The PDK used here is IHP SG13G2 with a modified .lib file: the timing, capacitance and power values were changed, while the .lef, .gds and wire RC files are unchanged. All results below are for the modified .lib, and differ from what the original PDK gives.

`config.mk`:
```
export PLATFORM = ihp-sg13g2
export DESIGN_NAME = serial_adder_ctrl_flat
export DESIGN_NICKNAME = d
export VERILOG_FILES = /design/src/rtl/serial_adder_pkg.sv /design/src/rtl/serial_adder_ctrl_if.sv /design/src/rtl/serial_adder_ctrl_cell.sv /design/src/rtl/serial_adder_ctrl.sv /design/src/flat_wrapper.sv
export SDC_FILE = /design/constraint.sdc
export NUM_CORES = 1
export LEC_CHECK = 0
export ABC_AREA = 1
export BUFFER_PORTS_ARGS = -buffer_cell sg13g2_buf_2
export CAP_MARGIN = 10
export CORE_MARGIN = 25
export CORE_UTILIZATION = 50
export DETAILED_ROUTE_END_ITERATION = 12
export GPL_TIMING_DRIVEN = 0
export LIB_FILES = /design/modified/sg13g2_stdcell_typ_1p20V_25C.lib
export PLACE_DENSITY = 0.74
export SYNTH_ARGS = -nofsm -noshare
export SYNTH_HDL_FRONTEND = slang
export SYNTH_SLANG_ARGS = --single-unit
```
`constraint.sdc`:
```
create_clock -name clk -period 0.8 [get_ports clk]
set_input_delay 0.16 -clock clk [delete_from_list [all_inputs] [get_ports clk]]
set_output_delay 0.16 -clock clk [all_outputs]
set_load 0.01 [all_outputs]
```
`src/rtl/serial_adder_pkg.sv`:
```
// Shared definitions for the bit-serial adder controller.
package serial_adder_pkg;

  // Controller states; 2'd3 is unused and recovers to S_IDLE.
  typedef enum logic [1:0] {
    S_IDLE = 2'd0,
    S_RUN  = 2'd1,
    S_DONE = 2'd2
  } state_e;

  localparam int unsigned WidthMin = 1;
  localparam int unsigned WidthMax = 32;

  // Legal operand widths for the controller.
  function automatic bit width_ok(int unsigned w);
    return (w >= WidthMin) && (w <= WidthMax);
  endfunction

endpackage

```
`src/rtl/serial_adder_ctrl_if.sv`:
```
// Operand/result bundle between the front end and the serial adder controller.
interface serial_adder_ctrl_if #(
  parameter int unsigned WIDTH = 8
);

  logic             start;
  logic [WIDTH-1:0] a;
  logic [WIDTH-1:0] b;
  logic             c_in;
  logic             busy;
  logic             done;
  logic [WIDTH-1:0] sum;
  logic             c_out;

  modport master (
    output start, a, b, c_in,
    input  busy, done, sum, c_out
  );

  modport slave (
    input  start, a, b, c_in,
    output busy, done, sum, c_out
  );

endinterface

```
`src/rtl/serial_adder_ctrl_cell.sv`:
```
// Single-bit full adder cell, purely combinational.
module full_adder_cell (
  input  logic a,
  input  logic b,
  input  logic c_in,
  output logic sum,
  output logic c_out
);

  logic w_p;

  // Propagate/generate form keeps the carry as pure logic.
  always_comb begin
    w_p   = a ^ b;
    sum   = w_p ^ c_in;
    c_out = (a & b) | (w_p & c_in);
  end

endmodule

```
`src/rtl/serial_adder_ctrl.sv`:
```
// Bit-serial adder controller: one full-adder cell iterated LSB first over WIDTH bits.
module serial_adder_ctrl
  import serial_adder_pkg::*;
#(
  parameter int unsigned WIDTH = 8
) (
  input  logic                clk,
  input  logic                rst_n,
  serial_adder_ctrl_if.slave  bus
);

  localparam int unsigned CntW = $clog2(WIDTH + 1);
  localparam logic [CntW-1:0] CntLast = CntW'(WIDTH - 1);

  if (!width_ok(WIDTH)) begin : g_width_bad
    $error("serial_adder_ctrl: WIDTH out of range 1..32");
  end

  state_e           r_state;
  state_e           w_state_d;
  logic [WIDTH-1:0] r_sa;
  logic [WIDTH-1:0] r_sb;
  logic [WIDTH-1:0] r_sum;
  logic [WIDTH-1:0] w_sum_nxt;
  logic [CntW-1:0]  r_cnt;
  logic             r_cy;
  logic             r_cout;
  logic             w_accept;
  logic             w_last;
  logic             w_fa_sum;
  logic             w_fa_cout;

  full_adder_cell u_cell (
    .a     (r_sa[0]),
    .b     (r_sb[0]),
    .c_in  (r_cy),
    .sum   (w_fa_sum),
    .c_out (w_fa_cout)
  );

  // Decode accept and final-bit conditions from the current state.
  always_comb begin
    w_accept = (r_state == S_IDLE) && bus.start;
    w_last   = (r_state == S_RUN) && (r_cnt == CntLast);
  end

  // State register.
  always_ff @(posedge clk) begin
    if (!rst_n) begin
      r_state <= S_IDLE;
    end else begin
      r_state <= w_state_d;
    end
  end

  // Next-state logic; the unused encoding falls back to idle.
  always_comb begin
    w_state_d = S_IDLE;
    unique case (r_state)
      S_IDLE:  w_state_d = bus.start ? S_RUN : S_IDLE;
      S_RUN:   w_state_d = w_last ? S_DONE : S_RUN;
      S_DONE:  w_state_d = S_IDLE;
      default: w_state_d = S_IDLE;
    endcase
  end

  // New sum bit enters at the MSB so the LSB lands at bit 0 after WIDTH shifts.
  always_comb begin
    w_sum_nxt            = r_sum >> 1;
    w_sum_nxt[WIDTH-1]   = w_fa_sum;
  end

  // Datapath: capture on accept, shift one bit per RUN cycle.
  always_ff @(posedge clk) begin
    if (!rst_n) begin
      r_sa   <= '0;
      r_sb   <= '0;
      r_sum  <= '0;
      r_cnt  <= '0;
      r_cy   <= 1'b0;
      r_cout <= 1'b0;
    end else if (w_accept) begin
      r_sa   <= bus.a;
      r_sb   <= bus.b;
      r_cy   <= bus.c_in;
      r_cnt  <= '0;
      r_sum  <= '0;
      r_cout <= 1'b0;
    end else if (r_state == S_RUN) begin
      r_sa  <= r_sa >> 1;
      r_sb  <= r_sb >> 1;
      r_sum <= w_sum_nxt;
      r_cy  <= w_fa_cout;
      r_cnt <= r_cnt + CntW'(1);
      if (w_last) begin
        r_cout <= w_fa_cout;
      end
    end
  end

  // Outputs decode registered state only, so no input reaches them combinationally.
  always_comb begin
    bus.busy  = (r_state == S_RUN);
    bus.done  = (r_state == S_DONE);
    bus.sum   = r_sum;
    bus.c_out = r_cout;
  end

endmodule
```
`src/flat_wrapper.sv`:
```
// flat-port wrapper written by rule: the top's interface ports become plain ports
module serial_adder_ctrl_flat import serial_adder_pkg::*;
#(
  parameter int unsigned WIDTH = 8
)
  (clk, rst_n, bus_start, bus_a, bus_b, bus_c_in, bus_busy, bus_done, bus_sum, bus_c_out);
  serial_adder_ctrl_if #(.WIDTH(WIDTH)) bus_i ();
  input  logic clk;
  input  logic rst_n;
  input wire logic [$bits(bus_i.start)-1:0] bus_start;
  input wire logic [$bits(bus_i.a)-1:0] bus_a;
  input wire logic [$bits(bus_i.b)-1:0] bus_b;
  input wire logic [$bits(bus_i.c_in)-1:0] bus_c_in;
  output wire logic [$bits(bus_i.busy)-1:0] bus_busy;
  output wire logic [$bits(bus_i.done)-1:0] bus_done;
  output wire logic [$bits(bus_i.sum)-1:0] bus_sum;
  output wire logic [$bits(bus_i.c_out)-1:0] bus_c_out;
  assign bus_i.start = bus_start;
  assign bus_i.a = bus_a;
  assign bus_i.b = bus_b;
  assign bus_i.c_in = bus_c_in;
  assign bus_busy = bus_i.busy;
  assign bus_done = bus_i.done;
  assign bus_sum = bus_i.sum;
  assign bus_c_out = bus_i.c_out;
  serial_adder_ctrl #(.WIDTH(WIDTH)) u_core (.clk(clk), .rst_n(rst_n), .bus(bus_i));
endmodule
```
`ihp-sg13g2_excerpts/config.mk`:
```
# Excerpt of ihp-sg13g2/config.mk
# The design's config.mk overrides what is set with ?=.
export DONT_USE_CELLS += \
sg13g2_lgcp_1 \
sg13g2_sighold \
sg13g2_slgcp_1 \
sg13g2_dfrbp_2
export IO_PLACER_V ?= Metal2
export IO_PLACER_H ?= Metal3
export CORE_MARGIN ?= 17.5
export PLACE_DENSITY ?= 0.65
export MIN_ROUTING_LAYER    ?= Metal2
export MAX_ROUTING_LAYER    ?= Metal5
```
`ihp-sg13g2_excerpts/tech.lef`:
```
# Excerpt of ihp-sg13g2/lef/sg13g2_tech.lef
LAYER Metal1
  TYPE ROUTING ;
  DIRECTION HORIZONTAL ;
  PITCH 0.42 ;
  WIDTH 0.16 ;
END Metal1
LAYER Metal2
  TYPE ROUTING ;
  DIRECTION VERTICAL ;
  PITCH 0.48 ;
  WIDTH 0.20 ;
END Metal2
LAYER Metal3
  TYPE ROUTING ;
  DIRECTION HORIZONTAL ;
  PITCH 0.42 ;
  WIDTH 0.20 ;
END Metal3
LAYER Metal4
  TYPE ROUTING ;
  DIRECTION VERTICAL ;
  PITCH 0.48 ;
  WIDTH 0.20 ;
END Metal4
LAYER Metal5
  TYPE ROUTING ;
  DIRECTION HORIZONTAL ;
  PITCH 0.42 ;
  WIDTH 0.20 ;
END Metal5
# Excerpt of ihp-sg13g2/lef/sg13g2_stdcell.lef
SITE CoreSite
  CLASS CORE ;
  SIZE 0.48 BY 3.78 ;
END CoreSite
```
`ihp-sg13g2_excerpts/setRC.tcl`:
```
# Excerpt of ihp-sg13g2/setRC.tcl
# kohm/um and pF/um, for estimates until the routed wires are extracted.
set_layer_rc -layer Metal2 -resistance 2.53519E-03 -capacitance 1.69121E-04
set_layer_rc -layer Metal3 -resistance 1.54329E-03 -capacitance 1.82832E-04
set_layer_rc -layer Metal4 -resistance 6.31424E-04 -capacitance 1.66454E-04
set_layer_rc -layer Metal5 -resistance 6.84051E-04 -capacitance 8.57431E-05
set_wire_rc -signal -resistance 2.07259E-03 -capacitance 1.73072E-04
set_wire_rc -clock -resistance 2.48603E-03 -capacitance 1.44812E-04
```
`ihp-sg13g2_excerpts/modified/cells.lib`:
```
/* modified .lib: these are not the original PDK's values */
/* An excerpt, not the whole library; the values are the modified ones that the flow read. Cells:
   for some kinds of gate, the type with the most instances after synthesis (run 1). Some cells of
   the worst setup path after layout (run 1) are included. Some of that path's arcs have their delay
   table, with only the index points near the path's slews and loads. The other tables are samples,
   cut to their first index points. Everything else is left out. */
/* /design/modified/sg13g2_stdcell_typ_1p20V_25C.lib (modified) */
library (sg13g2_stdcell_typ_1p20V_25C) {
  delay_model : table_lookup;
  capacitive_load_unit (1,pf);
  leakage_power_unit : "1pW";
  time_unit : "1ns";
  voltage_unit : "1V";
  nom_voltage : 1.2;
  power_lut_template (POWER_7x7ds1) {
    variable_1 : input_transition_time;
    variable_2 : total_output_net_capacitance;
  }
  lu_table_template (TIMING_DELAY_7x7ds1) {
    variable_1 : input_net_transition;
    variable_2 : total_output_net_capacitance;
  }
  power_lut_template (passive_POWER_7x1ds1) {
    variable_1 : input_transition_time;
  }
  cell (sg13g2_a21oi_1) {
    area : 9.072;
    cell_leakage_power : 113.332;
    pin (Y) {
      direction : "output";
      function : "!((A1*A2)+B1)";
      max_capacitance : 0.3;
      timing () {
        related_pin : "A1";
        timing_sense : negative_unate;
        timing_type : combinational;
        cell_fall (TIMING_DELAY_7x7ds1) {
          index_1 ("0.0186, 0.0966");
          index_2 ("0.001, 0.0234");
          values ( \
            "0.0256667, 0.0872801", \
            "0.0446112, 0.114587" \
          );
        }
      }
      internal_power () {
        related_pin : "B1";
        rise_power (POWER_7x7ds1) {
          index_1 ("0.0186, 0.0966, 0.174");
          index_2 ("0.001, 0.0234");
          values ( \
            "0.00145515, 0.00174549", \
            "0.00141658, 0.00158401", \
            "0.00151651, 0.00153434" \
          );
        }
      }
    }
    pin (A1) {
      direction : "input";
      capacitance : 0.00397837;
    }
    pin (A2) {
      direction : "input";
      capacitance : 0.00402533;
    }
    pin (B1) {
      direction : "input";
      capacitance : 0.00379934;
    }
  }
  cell (sg13g2_and3_1) {
    area : 12.7008;
    cell_leakage_power : 70.3978;
    pin (X) {
      direction : "output";
      function : "(A*B*C)";
      max_capacitance : 0.3;
      timing () {
        related_pin : "A";
        timing_sense : positive_unate;
        timing_type : combinational;
        cell_rise (TIMING_DELAY_7x7ds1) {
          index_1 ("0.0186, 0.0966");
          index_2 ("0.001, 0.0234");
          values ( \
            "0.0503442, 0.0926845", \
            "0.068152, 0.110778" \
          );
        }
      }
    }
    pin (A) {
      direction : "input";
      capacitance : 0.00273858;
    }
    pin (B) {
      direction : "input";
      capacitance : 0.00271556;
    }
    pin (C) {
      direction : "input";
      capacitance : 0.00272428;
    }
  }
  cell (sg13g2_buf_1) {
    area : 7.2576;
    cell_leakage_power : 102.595;
    pin (X) {
      direction : "output";
      function : "A";
      max_capacitance : 0.3;
    }
    pin (A) {
      direction : "input";
      capacitance : 0.00298767;
    }
  }
  cell (sg13g2_buf_8) {
    area : 23.5872;
    pin (X) {
      direction : "output";
      function : "A";
      max_capacitance : 2.4;
      timing () {
        related_pin : "A";
        timing_sense : positive_unate;
        timing_type : combinational;
        cell_rise (TIMING_DELAY_7x7ds1) {
          index_1 ("0.0186, 0.0966, 0.174");
          index_2 ("0.001, 0.1872");
          values ( \
            "0.0357571, 0.082375", \
            "0.0599542, 0.107325", \
            "0.0756966, 0.124324" \
          );
        }
      }
    }
    pin (A) {
      direction : "input";
      capacitance : 0.0113068;
    }
  }
  cell (sg13g2_dfrbpq_1) {
    area : 48.9888;
    cell_leakage_power : 495.201;
    pin (Q) {
      direction : "output";
      function : "IQ";
      max_capacitance : 0.3;
      timing () {
        related_pin : "CLK";
        timing_sense : non_unate;
        timing_type : rising_edge;
        cell_fall (TIMING_DELAY_7x7ds1) {
          index_1 ("0.0186, 0.0966, 0.174");
          index_2 ("0.001, 0.0234, 0.039");
          values ( \
            "0.109542, 0.148474, 0.173049", \
            "0.136245, 0.175266, 0.199938", \
            "0.154196, 0.193196, 0.217841" \
          );
        }
      }
    }
    pin (CLK) {
      direction : "input";
      capacitance : 0.00365598;
      internal_power () {
        rise_power (passive_POWER_7x1ds1) {
          index_1 ("0.0186, 0.0966");
          values ( \
            "0.010384, 0.0100209" \
          );
        }
      }
    }
    pin (D) {
      direction : "input";
      capacitance : 0.0018739;
    }
    pin (RESET_B) {
      direction : "input";
      capacitance : 0.00671439;
    }
    ff (IQ,IQN) {
      clear : "RESET_B'";
      clocked_on : "CLK";
      next_state : "D";
    }
  }
  cell (sg13g2_inv_1) {
    area : 5.4432;
    cell_leakage_power : 42.2121;
    pin (Y) {
      direction : "output";
      function : "!(A)";
      max_capacitance : 0.3;
    }
    pin (A) {
      direction : "input";
      capacitance : 0.00352696;
    }
  }
  cell (sg13g2_inv_4) {
    area : 10.8864;
    pin (Y) {
      direction : "output";
      function : "!(A)";
      max_capacitance : 1.2;
      timing () {
        related_pin : "A";
        timing_sense : negative_unate;
        timing_type : combinational;
        cell_rise (TIMING_DELAY_7x7ds1) {
          index_1 ("0.0186, 0.0966");
          index_2 ("0.001, 0.0936, 0.156");
          values ( \
            "0.0137022, 0.0692159, 0.104809", \
            "0.0254741, 0.103996, 0.140966" \
          );
        }
      }
    }
    pin (A) {
      direction : "input";
      capacitance : 0.013802;
    }
  }
  cell (sg13g2_nand2_1) {
    area : 7.2576;
    cell_leakage_power : 44.6851;
    pin (Y) {
      direction : "output";
      function : "!(A*B)";
      max_capacitance : 0.3;
    }
    pin (A) {
      direction : "input";
      capacitance : 0.0026262;
    }
    pin (B) {
      direction : "input";
      capacitance : 0.00271009;
    }
  }
  cell (sg13g2_nand2_2) {
    area : 10.8864;
    pin (Y) {
      direction : "output";
      function : "!(A*B)";
      max_capacitance : 0.6;
      timing () {
        related_pin : "A";
        timing_sense : negative_unate;
        timing_type : combinational;
        cell_fall (TIMING_DELAY_7x7ds1) {
          index_1 ("0.0186, 0.0966, 0.174");
          index_2 ("0.001, 0.0468");
          values ( \
            "0.0249831, 0.115638", \
            "0.0437978, 0.152897", \
            "0.0544135, 0.185259" \
          );
        }
      }
    }
    pin (A) {
      direction : "input";
      capacitance : 0.00508837;
    }
    pin (B) {
      direction : "input";
      capacitance : 0.00519895;
    }
  }
  cell (sg13g2_nor2_2) {
    area : 10.8864;
    pin (Y) {
      direction : "output";
      function : "!(A+B)";
      max_capacitance : 0.3;
      timing () {
        related_pin : "A";
        timing_sense : negative_unate;
        timing_type : combinational;
        cell_rise (TIMING_DELAY_7x7ds1) {
          index_1 ("0.0186, 0.0966");
          index_2 ("0.001, 0.0234");
          values ( \
            "0.0287581, 0.0775282", \
            "0.0457915, 0.0999355" \
          );
        }
      }
    }
    pin (A) {
      direction : "input";
      capacitance : 0.00626759;
    }
    pin (B) {
      direction : "input";
      capacitance : 0.00605267;
    }
  }
  cell (sg13g2_nor2b_1) {
    area : 9.072;
    cell_leakage_power : 84.6677;
    pin (Y) {
      direction : "output";
      function : "!(A+!B_N)";
      max_capacitance : 0.3;
    }
    pin (A) {
      direction : "input";
      capacitance : 0.00315736;
    }
    pin (B_N) {
      direction : "input";
      capacitance : 0.0024472;
    }
  }
  cell (sg13g2_o21ai_1) {
    area : 9.072;
    cell_leakage_power : 63.32;
    pin (Y) {
      direction : "output";
      function : "!((A1+A2)*B1)";
      max_capacitance : 0.3;
      timing () {
        related_pin : "A1";
        timing_sense : negative_unate;
        timing_type : combinational;
        cell_rise (TIMING_DELAY_7x7ds1) {
          index_1 ("0.0186, 0.0966, 0.174");
          index_2 ("0.001, 0.0234");
          values ( \
            "0.0487943, 0.163248", \
            "0.0696043, 0.186903", \
            "0.0831353, 0.207148" \
          );
        }
      }
      internal_power () {
        related_pin : "B1";
        rise_power (POWER_7x7ds1) {
          index_1 ("0.0186, 0.0966, 0.174");
          index_2 ("0.001, 0.0234");
          values ( \
            "0.00186423, 0.00242956", \
            "0.00169541, 0.00216974", \
            "0.00185863, 0.00201051" \
          );
        }
      }
    }
    pin (A1) {
      direction : "input";
      capacitance : 0.00300068;
    }
    pin (A2) {
      direction : "input";
      capacitance : 0.00297313;
    }
    pin (B1) {
      direction : "input";
      capacitance : 0.00285657;
    }
  }
  cell (sg13g2_tiehi) {
    area : 7.2576;
    cell_leakage_power : 55.1628;
    pin (L_HI) {
      direction : "output";
      function : "1";
    }
  }
  cell (sg13g2_xnor2_1) {
    area : 14.5152;
    cell_leakage_power : 138.285;
    pin (Y) {
      direction : "output";
      function : "!(A^B)";
      max_capacitance : 0.3;
      timing () {
        related_pin : "A";
        timing_sense : non_unate;
        timing_type : combinational;
        cell_rise (TIMING_DELAY_7x7ds1) {
          index_1 ("0.0186, 0.0966, 0.174");
          index_2 ("0.001, 0.0234");
          values ( \
            "0.0364454, 0.124898", \
            "0.0548983, 0.146451", \
            "0.0663616, 0.165066" \
          );
        }
      }
    }
    pin (A) {
      direction : "input";
      capacitance : 0.00517205;
    }
    pin (B) {
      direction : "input";
      capacitance : 0.00468125;
    }
  }
}
```
# results with the modified .lib
# The excerpt's cells in the synthesized netlist (run 1)

Cells by type:

| library cell                 | number | area of all instances (um^2) |
|---|---|---|
| a21oi_1                      | 33     | 299.4 |
| dfrbpq_1                     | 32     | 1567.6 |
| o21ai_1                      | 20     | 181.4 |
| nand2_1                      | 19     | 137.9 |
| nor2b_1                      | 15     | 136.1 |
| buf_1                        | 4      | 29.0 |
| inv_1                        | 4      | 21.8 |
| buf_8                        | 3      | 70.8 |
| nand2_2                      | 3      | 32.7 |
| inv_4                        | 2      | 21.8 |
| nor2_2                       | 2      | 21.8 |
| xnor2_1                      | 1      | 14.5 |
| and3_1                       | 1      | 12.7 |
| tiehi                        | 1      | 7.3 |
| types not in the excerpt (9) | 26     | 283.0 |
| total                        | 166    | 2837.6 |

# Worst setup path after layout (run 1), arc by arc

Loads are pin plus wire capacitance. Wire resistance can move a delay away from a plain table lookup.

Kind: register to register
Clock arrival at the launching flip-flop: 0.1356 ns

Arc by arc:

| library cell | arc    | transitions | input wire delay (ns) | input transition (ns) | fanout | load capacitance (pF) | cell delay (ns) | output arrival (ns) |
|---|---|---|---|---|---|---|---|---|
| dfrbpq_1     | CLK->Q | rise->fall  | 0.0000                | 0.0248                | 2      | 0.0206                | 0.1455          | 0.2811 |
| inv_4        | A->Y   | fall->rise  | 0.0002                | 0.0503                | 4      | 0.0236                | 0.0342          | 0.3156 |
| nand2_2      | A->Y   | rise->fall  | 0.0003                | 0.0292                | 2      | 0.0152                | 0.0563          | 0.3722 |
| nor2_2       | A->Y   | fall->rise  | 0.0002                | 0.0509                | 1      | 0.0147                | 0.0668          | 0.4391 |
| buf_8        | A->X   | rise->rise  | 0.0002                | 0.0589                | 5      | 0.0562                | 0.0616          | 0.5010 |
| buf_8        | A->X   | rise->rise  | 0.0014                | 0.0265                | 3      | 0.0149                | 0.0417          | 0.5441 |
| buf_1        | A->X   | rise->rise  | 0.0000                | 0.0136                | 8      | 0.0386                | 0.0995          | 0.6436 |
| nor2b_1      | A->Y   | rise->fall  | 0.0001                | 0.1040                | 1      | 0.0106                | 0.0568          | 0.7005 |
| a21oi_2      | B1->Y  | fall->rise  | 0.0001                | 0.0398                | 1      | 0.0059                | 0.0404          | 0.7410 |
| a21oi_1      | A1->Y  | rise->fall  | 0.0000                | 0.0344                | 1      | 0.0060                | 0.0437          | 0.7847 |

Arrival: 0.7848 ns
Required time: 0.8516 ns
Path slack: 0.0668 ns

# results with the modified .lib
==> summary.md, run 1 <==
| Metric | Value |
|---|---|
| Fin worst setup slack | `around 0.067 ns` |
| Final period utilization | `0.916` |
| Area leader, netlist | `dfrbpq_1` |
| Peak supply drop | `4.12 mV` |
| Synthesized flop and latch total | `32` |
| Finished Cell Area | `3570 µm²` |
| Synthesized cell area | `2840 µm²` |
| Antenna violations before repair | `0` |
| H-tree levels | `3` |
| Clk Latency, worst-skew pair | `0.14 ns` |
| XOR/XNOR share of the synthesized area | `0.00512` |
| TritonCTS Buffers | `9` |
| Largest net degree at the start of global routing | `9` |
| Area Growth Syn to Fin | `25.6%` |
| I/O pins | `31` |
| CP arrival | `0.78 ns` |
| Setup TNS | `0 ns` |
| Share of layout cells above drive strength 1 | `0.263` |
| DRT antenna net count | `0` |
| Die Ht | `between 100 and 150 µm` |
| Starting DRT DRC Count | `57` |
| Post-synthesis simple-gate area fraction | `0.157` |
| Pins over their fanout limit | `0` |
| Multiplexer area fraction after synthesis | `0` |
| Pre-CTS setup slack | `-0.0538 ns` |
| First-pass GRT wire length | `between 8 and 9 mm` |
| Pwr per Cell Area | `885 nW/µm²` |
| Leak | `~120 nW` |
| Peak Freq | `1360 MHz` |
| Slew HR | `0.953` |
| Syn_area_per_cell | `17.1 µm²` |
| Slew Limit Fails | `0` |
| Clk sinks | `32` |
| Rows | `19` |
| Port bufs | `30` |
| Final hold vios | `0` |
| Yosys cell types | `23` |
| Ys Warns | `1` |
| DP Area | `3410 µm²` |
| Largest cells by area after synthesis | `dfrbpq_1 (55%), a21oi_1 (11%), o21ai_1 (6.4%)` |
| GR Overflow Total | `0` |
| Worst Tran Pin Value | `0.119 ns` |
| DRT Wirelength | `5.25 mm` |
| Initial core utilization | `0.528` |
| Final setup viols | `0` |
| Worst path required time | `about 0.85 ns` |
| Max-cap violations | `0` |
| WS Path Type | `register to register` |
| Vias in the first global route | `1351` |
| TritonCTS clock tree | `done` |
| Clk buf depth | `2` |
| # nets final | `269` |
| Top cell type's share of synthesized area | `0.552` |
| Register area share after synthesis | `0.552` |
| RSZ-0062 raised after global routing | `false` |
| Core area | `5380 µm²` |
| Minimum clock period | `approximately 0.73 ns` |
| Routability Congestion | `slightly above 0.5` |
| First-pass DRT Iterations | `4` |
| Antenna diodes | `0` |
| Number of remaining DRC errors | `0` |
| All-layer global routing usage | `0.0485` |
| Largest family of logic cells by synthesized area | `compound AO/OA/AOI/OAI gates` |
| DR vias | `1291` |
| Mapped Cells | `166` |
| Routed len/inst | `21.3 µm` |
| Setup crit start kind | `register` |
| CP Max Fanout | `8` |
| Tightest Hold Check Type | `primary input to register` |
| Root Buffer | `buf_4` |
| Clk_skew | `roughly 0.0022 ns` |
| Die ar. | `15700 µm²` |
| Die Wd | `between 100 and 150 µm` |
| Status | `finished, final reports clean` |
| Fillers | `281` |
| Pwr Total | `0.00315 W` |
| Clock transition at path regs | `around 0.03 ns` |
| Post-DP HPWL | `between 4 and 5 mm` |
| CP endpoint kind | `register` |
| N_taps | `0` |
| Complex-gate fraction of the synthesized area | `0.223` |
| Vias per cell | `around 5.2` |
| Final Util | `0.663` |
flip-flops by register name, indices dropped and copies added, names as in the netlist:
signal	cells
u_core.r_sa	8
u_core.r_cy	1
u_core.bus.c_out	1
u_core.r_cnt	4
u_core.r_sb	8
u_core.r_state	2
u_core.bus.sum	8
critical path, stage by stage, from the launching register on:
cell and delay [ns]:
dfrbpq_1 0.15, inv_4 0.03, nand2_2 0.06, nor2_2 0.07, buf_8 0.06, buf_8 0.04
buf_1 0.10, nor2b_1 0.06, a21oi_2 0.04, a21oi_1 0.04
synth_stat cells:
master,instances
a21oi_2,9
nor3_2,1
nor2b_1,15
nand2_2,3
o21ai_1,20
a21oi_1,33
nor2_2,2
xnor2_1,1
buf_8,3
inv_1,4
nor3_1,3
tiehi,1
inv_2,1
nand2_1,19
nand2b_1,1
dfrbpq_1,32
nor2_1,6
buf_1,4
inv_4,2
a22oi_1,2
buf_2,2
and3_1,1
nand3_1,1
final timing paths:
kind                     startpoint               end  slack (ns)  cells after the start
hold reg to reg    u_core.bus.c_out  u_core.bus.c_out        0.20                      2
setup / recovery  u_core.r_state[1]    u_core.r_sa[5]        0.07                      9
setup reg to reg  u_core.r_state[1]    u_core.r_sa[5]        0.07                      9
hold / removal             bus_b[4]    u_core.r_sb[4]        0.15                      3
routing by layer:
layer   vias to the layer above  track usage  routed length, µm
Metal4                        0            0                 64
Metal2                      546        0.129               3050
Metal3                       19       0.0717               2140
Metal5                        -            0                  0
Metal1                      726            -                  -
kinds of logic (layout without fill, tap and decap cells):
family | after synthesis | count (layout)
AND/OR/NAND/NOR | 52 | 52
other | 1 | 32
flip-flops | 32 | 32
buffers and inverters | 16 | 66
AO/OA/AOI/OAI | 64 | 64
XOR/XNOR | 1 | 1
what timing repair did:
item | in CTS | in global routing
hold buffers | 0 | 0
setup endpoints to repair | 16 | 11
setup buffers | 1 | 0
cloned | 0 | 0
resized for setup | 0 | 2
pin swaps | 1 | 0
where the power goes:
group	internal, W	total (W)	switching, W
clock network	0.000277	0.000705	0.000428
logic	0.0000978	0.000293	0.000195
registers	0.00213	0.00216	0.0000303
placed cells by master, fill, tap and decap left out:
cell type  synthesis  final
a21oi_2            9      9
nand2_1           19     19
inv_2              1      1
nor3_2             1      1
dfrbpq_1          32     32
nor2_2             2      2
buf_2              2     34
inv_1              4      4
xnor2_1            1      1
nand2_2            3      3
tiehi              1     32
inv_4              2      2
buf_1              4     12
nor3_1             3      3
and3_1             1      1
a22oi_1            2      2
nor2b_1           15     15
nand3_1            1      1
o21ai_1           20     20
nor2_1             6      6
a21oi_1           33     33
nand2b_1           1      1
buf_4              0      9
buf_8              3      4
layout make-up:
type | count | area, µm² | area share
timing repair buffer | 41 | 372 | 0.104
inverter | 7 | 50.8 | 0.0142
tie | 32 | 232 | 0.0651
clock buffer | 9 | 131 | 0.0366
buffer | 9 | 118 | 0.0331
multi-input combinational | 117 | 1090 | 0.307
sequential | 32 | 1570 | 0.440
through the flow:
stage	cells	hold slack (ns)
floorplan	197	0.187
global placement	227	0.195
detailed placement	237	0.201
CTS	247	0.148
global route	247	0.145
finish	247	0.153
(Power assumes the default switching activity.)
==> inputs of run 2 (changes only) <==
Settings changed: PLACE_DENSITY 0.74 to 0.73, SYNTH_HIERARCHICAL set to 1.
# results with the modified .lib
==> summary.md, run 2 <==
| Metric | Value |
|---|---|
| Die Wd | `130 µm` |
| CP startpoint | `u_core/r_state[1]` |
| Synth Flop Type | `dfrbpq_1` |
| Clk_skew | `0.00315 ns` |
| # nets final | `318` |
| Slowest CP cell | `dfrbpq_2` |
| First-pass GRT wire length | `9.14 mm` |
| Leading cell type by number of instances after synthesis | `nand2_1` |
| Ys Warns | `5` |
| Most used cell, CP | `buf_2` |
| Routed len/inst | `19.2 µm` |
| Pre-CTS setup slack | `-0.0829 ns` |
| I/O pins | `31` |
| RSZ-0062 raised after global routing | `false` |
| Leak | `130 nW` |
| Clk sinks | `32` |
| Setup crit start kind | `register` |
| Register area share after synthesis | `0.496` |
| TritonCTS clock tree | `done` |
| CP arrival | `0.58 ns` |
| Die Ht | `130 µm` |
| Vias per cell | `slightly below 5` |
| Syn_area_per_cell | `between 10 and 15 µm²` |
| Minimum clock period | `0.742 ns` |
| Multiplexer area fraction after synthesis | `0` |
| Crit-path cells | `inv_4 -> buf_1 -> buf_2 -> nor2_1 -> buf_2` |
| Post-synthesis simple-gate area fraction | `0.382` |
| Buf/Inv on CP | `4` |
| Vias in the first global route | `1490` |
| CP endpoint kind | `output pin` |
| Top cell type's share of synthesized area | `0.496` |
| Largest net degree at the start of global routing | `9` |
| Antenna diodes | `0` |
| First-pass DRT Iterations | `4` |
| Pins over their fanout limit | `0` |
| Number of remaining DRC errors | `0` |
| Worst Tran Pin Value | `0.122 ns` |
| Finished Cell Area | `3910 µm²` |
| All-layer global routing usage | `0.0505` |
| FF-to-FF path depth | `9` |
| DRT antenna net count | `0` |
| Peak supply drop | `15.7 mV` |
| TritonCTS Buffers | `9` |
| Fillers | `around 330` |
| Top cells by count, synth | `nand2_1 (36), dfrbpq_1 (32), nor2_1 (31), nor2b_1 (23), nor3_1 (18)` |
| Worst path required time | `~0.64 ns` |
| Largest cells by area after synthesis | `dfrbpq_1 (50%), nand2_1 (8.3%), nor2_1 (7.1%)` |
| H-tree levels | `3` |
| Share of layout cells above drive strength 1 | `0.236` |
| Antenna violations before repair | `0` |
| Synthesized cell area | `around 3200 µm²` |
| CTS Hold Bufs | `0` |
| Pwr per Cell Area | `802 nW/µm²` |
| Largest family of logic cells by synthesized area | `simple AND/OR/NAND/NOR gates` |
| DRT Wirelength | `approximately 5.7 mm` |
| Final period utilization | `0.927` |
| Die ar. | `16800 µm²` |
| Core area | `5950 µm²` |
| Mapped Cells | `212` |
| Yosys cell types | `22` |
| Routability Congestion | `about 0.48` |
| Starting DRT DRC Count | `55` |
| Status | `finished, final reports clean` |
| Pwr Total | `0.00313 W` |
| CP Max Fanout | `8` |
| DR vias | `1452` |
| WS Path Type | `register to output pin` |
| Slew HR | `0.951` |
| Root Buffer | `buf_4` |
| Synthesized flop and latch total | `32` |
| N_taps | `0` |
| Initial core utilization | `0.531` |
| Peak Freq | `roughly 1300 MHz` |
| Clk Latency, worst-skew pair | `0.14 ns` |
| R2r setup slk | `0.07 ns` |
| Tightest Hold Check Type | `primary input to register` |
| Most frequent cells in the layout | `buf_2 (40), nand2_1 (36), tiehi (32), nor2_1 (31), dfrbpq_1 (30)` |
| Fin worst setup slack | `0.0584 ns` |
| CP top delay family | `buffers and inverters` |
| Port bufs | `30` |
| Final setup viols | `0` |
| Critical Path End | `bus_done` |
| Area Growth Syn to Fin | `23.6%` |
| Clock transition at path regs | `~0.030 ns` |
| Complex-gate fraction of the synthesized area | `0.0573` |
| CP peak stage delay | `0.16 ns` |
| Area leader, netlist | `dfrbpq_1` |
| Clk buf depth | `2` |
| Max-cap violations | `0` |
| R2r startpoint | `u_core/r_state[1]` |
| Critical path depth | `5` |
| FF-to-FF End | `u_core/r_sa[3]` |
| XOR/XNOR share of the synthesized area | `0.0138` |
| Commonest non-fill, non-tap cell in the layout | `buf_2` |
| Hold WS | `0.145 ns` |
| Post-DP HPWL | `4.43 mm` |
| Slew Limit Fails | `0` |
| DP Area | `3750 µm²` |
| Rows | `20` |
| Final hold vios | `0` |
| GR Overflow Total | `0` |
## run 2: cell types whose count changed after synthesis, moves of 3 or more
cell     delta
nor2_2      +6
a21oi_1    -20
nor2_1     +25
a21oi_2     -8
and3_1     +11
nor2b_2     +4
nand2_1    +17
nor2b_1     +8
nor3_1     +15
o21ai_1    -17
inv_1       +4
buf_2       +3
## run 2: cell type report
cell class                      count  area (µm²)  area share
Inverter                            9        54.4      0.0139
Timing Repair Buffer               44         383      0.0980
Sequential cell                    32        1570       0.402
Clock buffer                        9         131      0.0334
Tie cell                           32         232      0.0594
Multi-Input combinational cell    159        1430       0.366
Buffer                             11         105      0.0269
## run 2: worst min path at each step
| stage | end | slack, ns | depth (start not counted) | startpoint |
|---|---|---|---|---|
| after floorplan | u_core/r_cnt[1] | 0.20 | 2 | u_core/r_cnt[1] |
| after global placement | u_core/bus.sum[0] | 0.21 | 2 | u_core/bus.sum[0] |
| after detailed placement | u_core/bus.sum[0] | 0.21 | 2 | u_core/bus.sum[0] |
| after CTS | u_core/r_sa[7] | 0.14 | 3 | bus_a[7] |
| after global routing | u_core/r_sa[7] | 0.13 | 3 | bus_a[7] |
| final | u_core/r_sa[7] | 0.14 | 3 | bus_a[7] |
## run 2: through the flow
stage / setup TNS, ns / utilization / instances
floorplan: 0 / - / 243
global placement: 0 / 0.615 / 273
detailed placement: -0.489 / 0.630 / 285
CTS: 0 / 0.652 / 294
global route: 0 / 0.657 / 296
finish: 0 / 0.657 / 296
## run 2: cell families after synthesis
group,after synthesis
compound gates,19
xor+xnor,3
flops,32
buf+inv,20
other cells,1
simple gates,137
## run 2: per-layer routing
| metal | wire (µm) | global-route usage | up-vias |
|---|---|---|---|
| Metal5 | 0 | 0 | - |
| Metal4 | 61 | 0 | 0 |
| Metal3 | 2210 | 0.0754 | 15 |
| Metal2 | 3410 | 0.133 | 600 |
| Metal1 | - | - | 837 |
## run 2: repair_timing
action	4_1_cts	5_1_grt
endpoints found under the setup margin	10	19
setup buffers	0	2
pin swaps	0	2
resized for setup	3	5
## run 2: power by group
group / total, W / internal, W / switching, W
Combinational: 0.000280 / 0.000101 / 0.000179
Clock: 0.000710 / 0.000277 / 0.000433
Sequential: 0.00214 / 0.00212 / 0.0000278
Total: 0.00313 / 0.00249 / 0.000640
## run 2: worst reg2reg max path, stage by stage, from the launching register on
cell and delay [ns]:
dfrbpq_2 0.16, inv_4 0.04, o21ai_1 0.03, buf_2 0.06, buf_2 0.07, buf_2 0.06
buf_2 0.08, nand2_1 0.05, nor2b_1 0.06, nor2b_2 0.03
==> inputs of run 3 (changes only) <==
Settings changed: PLACE_DENSITY 0.73 to not set, PLACE_DENSITY_LB_ADDON set to 0.12.
# results with the modified .lib
==> summary.md, run 3 (synthesis results as in run 2) <==
| Metric | Value |
|---|---|
| First-pass DRT Iterations | `5` |
| Grt peak-use layer | `Metal2` |
| Rows | `20` |
| DRT antenna net count | `0` |
| Die Ht | `130 µm` |
| Clk_skew | `0.00377 ns` |
| Antenna diodes | `0` |
| Final hold vios | `0` |
| Largest net degree at the start of global routing | `9` |
| Share of layout cells above drive strength 1 | `0.236` |
| Routing usage on Metal2 | `0.127` |
| WS Path Type | `register to output pin` |
| Starting DRT DRC Count | `81` |
| Fillers | `~320` |
| R2r setup slk | `around 0.07 ns` |
| RSZ-0062 raised after global routing | `false` |
| Setup crit start kind | `register` |
| R2r startpoint | `u_core/r_state[0]` |
| Critical Path End | `bus_done` |
| I/O pins | `31` |
| CP arrival | `between 0.5 and 0.6 ns` |
| # placed instances | `285` |
| Clock transition at path regs | `0.03 ns` |
| H-tree levels | `3` |
| CTS Hold Bufs | `0` |
| Initial core utilization | `0.531` |
| Vias per cell | `5.13` |
| FF-to-FF path depth | `6` |
| # nets final | `319` |
| Most frequent cells in the layout | `buf_2 (40), nand2_1 (36), tiehi (32), nor2_1 (31), dfrbpq_1 (30)` |
| Metal3 Resource Use GR | `0.0787` |
| First-pass GRT wire length | `9.04 mm` |
| Setup TNS | `0 ns` |
| DRT Wirelength | `around 5.7 mm` |
| Commonest non-fill, non-tap cell in the layout | `buf_2` |
| Minimum clock period | `0.732 ns` |
| CP Max Fanout | `8` |
| CP startpoint | `u_core/r_state[1]` |
| Root Buffer | `buf_4` |
| DR vias | `1523` |
| Die ar. | `16800 µm²` |
| Number of remaining DRC errors | `0` |
| N_taps | `0` |
| Peak supply drop | `7.82 mV` |
| Worst path required time | `0.64 ns` |
| Max-cap violations | `0` |
| All-layer global routing usage | `0.0500` |
| Antenna violations before repair | `0` |
| Leak | `130 nW` |
| Die Wd | `roughly 130 µm` |
| CP endpoint kind | `output pin` |
| Status | `finished, final reports clean` |
| Slew HR | `0.940` |
| Clk sinks | `32` |
| Pins over their fanout limit | `0` |
| TritonCTS clock tree | `done` |
| Post-DP HPWL | `4.42 mm` |
| Core area | `5950 µm²` |
| Clk Latency, worst-skew pair | `0.14 ns` |
| Pwr per Cell Area | `801 nW/µm²` |
| Routability Congestion | `0.481` |
| Area Growth Syn to Fin | `23.8%` |
| Final setup viols | `0` |
| Final Instance Count excl. Fillers | `297` |
| Final period utilization | `0.915` |
| Worst Tran Pin Value | `between 0.15 and 0.2 ns` |
| Routed len/inst | `19.3 µm` |
| FF-to-FF End | `u_core/r_cnt[3]` |
| Tightest Hold Check Type | `primary input to register` |
| Vias in the first global route | `1564` |
| TritonCTS Buffers | `9` |
| Peak Freq | `1370 MHz` |
| Clk buf depth | `2` |
| Metal4 usage | `0` |
| GR Overflow Total | `0` |
| Slew Limit Fails | `0` |
| Port bufs | `30` |
==> run 3: final cells by class <==
cell class / count / area [µm²] / share of cell area
inverters: 9 / 54.4 / 0.0139
clock buffers: 9 / 131 / 0.0334
plain buffers: 11 / 105 / 0.0269
repair buffers: 45 / 390 / 0.0996
flip-flops and latches: 32 / 1570 / 0.401
multi-input cells: 159 / 1430 / 0.366
tie cells: 32 / 232 / 0.0593
==> run 3: power by group <==
| part | switching [W] | total [W] | internal [W] |
|---|---|---|---|
| clock network | 0.000432 | 0.000709 | 0.000277 |
| logic | 0.000180 | 0.000281 | 0.000101 |
| registers | 0.0000273 | 0.00214 | 0.00212 |
| total | 0.000639 | 0.00313 | 0.00250 |
==> run 3: worst min path at each step <==
stage | cells past startpoint | slack (ns) | start | endpoint
after floorplan | 2 | 0.20 | u_core/r_cnt[1] | u_core/r_cnt[1]
after global placement | 2 | 0.21 | u_core/bus.sum[0] | u_core/bus.sum[0]
after detailed placement | 2 | 0.21 | u_core/bus.sum[0] | u_core/bus.sum[0]
after CTS | 3 | 0.14 | bus_b[7] | u_core/r_sb[7]
after global routing | 2 | 0.14 | rst_n | u_core/r_sb[2]
final | 3 | 0.14 | bus_b[7] | u_core/r_sb[7]
==> run 3: layer usage <==
layer | up-vias | wire length [µm]
Metal1 | 841 | -
Metal2 | 647 | 3180
Metal3 | 35 | 2400
Metal4 | 0 | 148
Metal5 | - | 0
==> run 3: stage by stage <==
stage	hold WS (ns)	power (W)	cell area (µm²)	utilization	setup WS (ns)
2_1_floorplan	0.204	0.00234	3390	-	0.188
3_3_place_gp	0.208	0.00241	3660	0.615	0.0528
3_5_place_dp	0.214	0.00243	3750	0.630	-0.0600
4_1_cts	0.137	0.00316	3880	0.652	0.00872
5_1_grt	0.135	0.00327	3920	0.658	0.00649
6_report	0.145	0.00313	3920	0.658	0.0683
==> run 3: critical path, stage by stage, from the launching register on <==
cell and delay (ns):
dfrbpq_2 0.16, inv_4 0.04, buf_1 0.06, buf_2 0.07, nor2_1 0.05, buf_2 0.05
==> run 3: timing repair <==
action                                  in CTS  in global routing
gates cloned                                 0                  0
endpoints found under the setup margin       9                 17
setup buffers                                0                  3
resized for setup                            3                  5
hold endpoints to repair                     0                  0
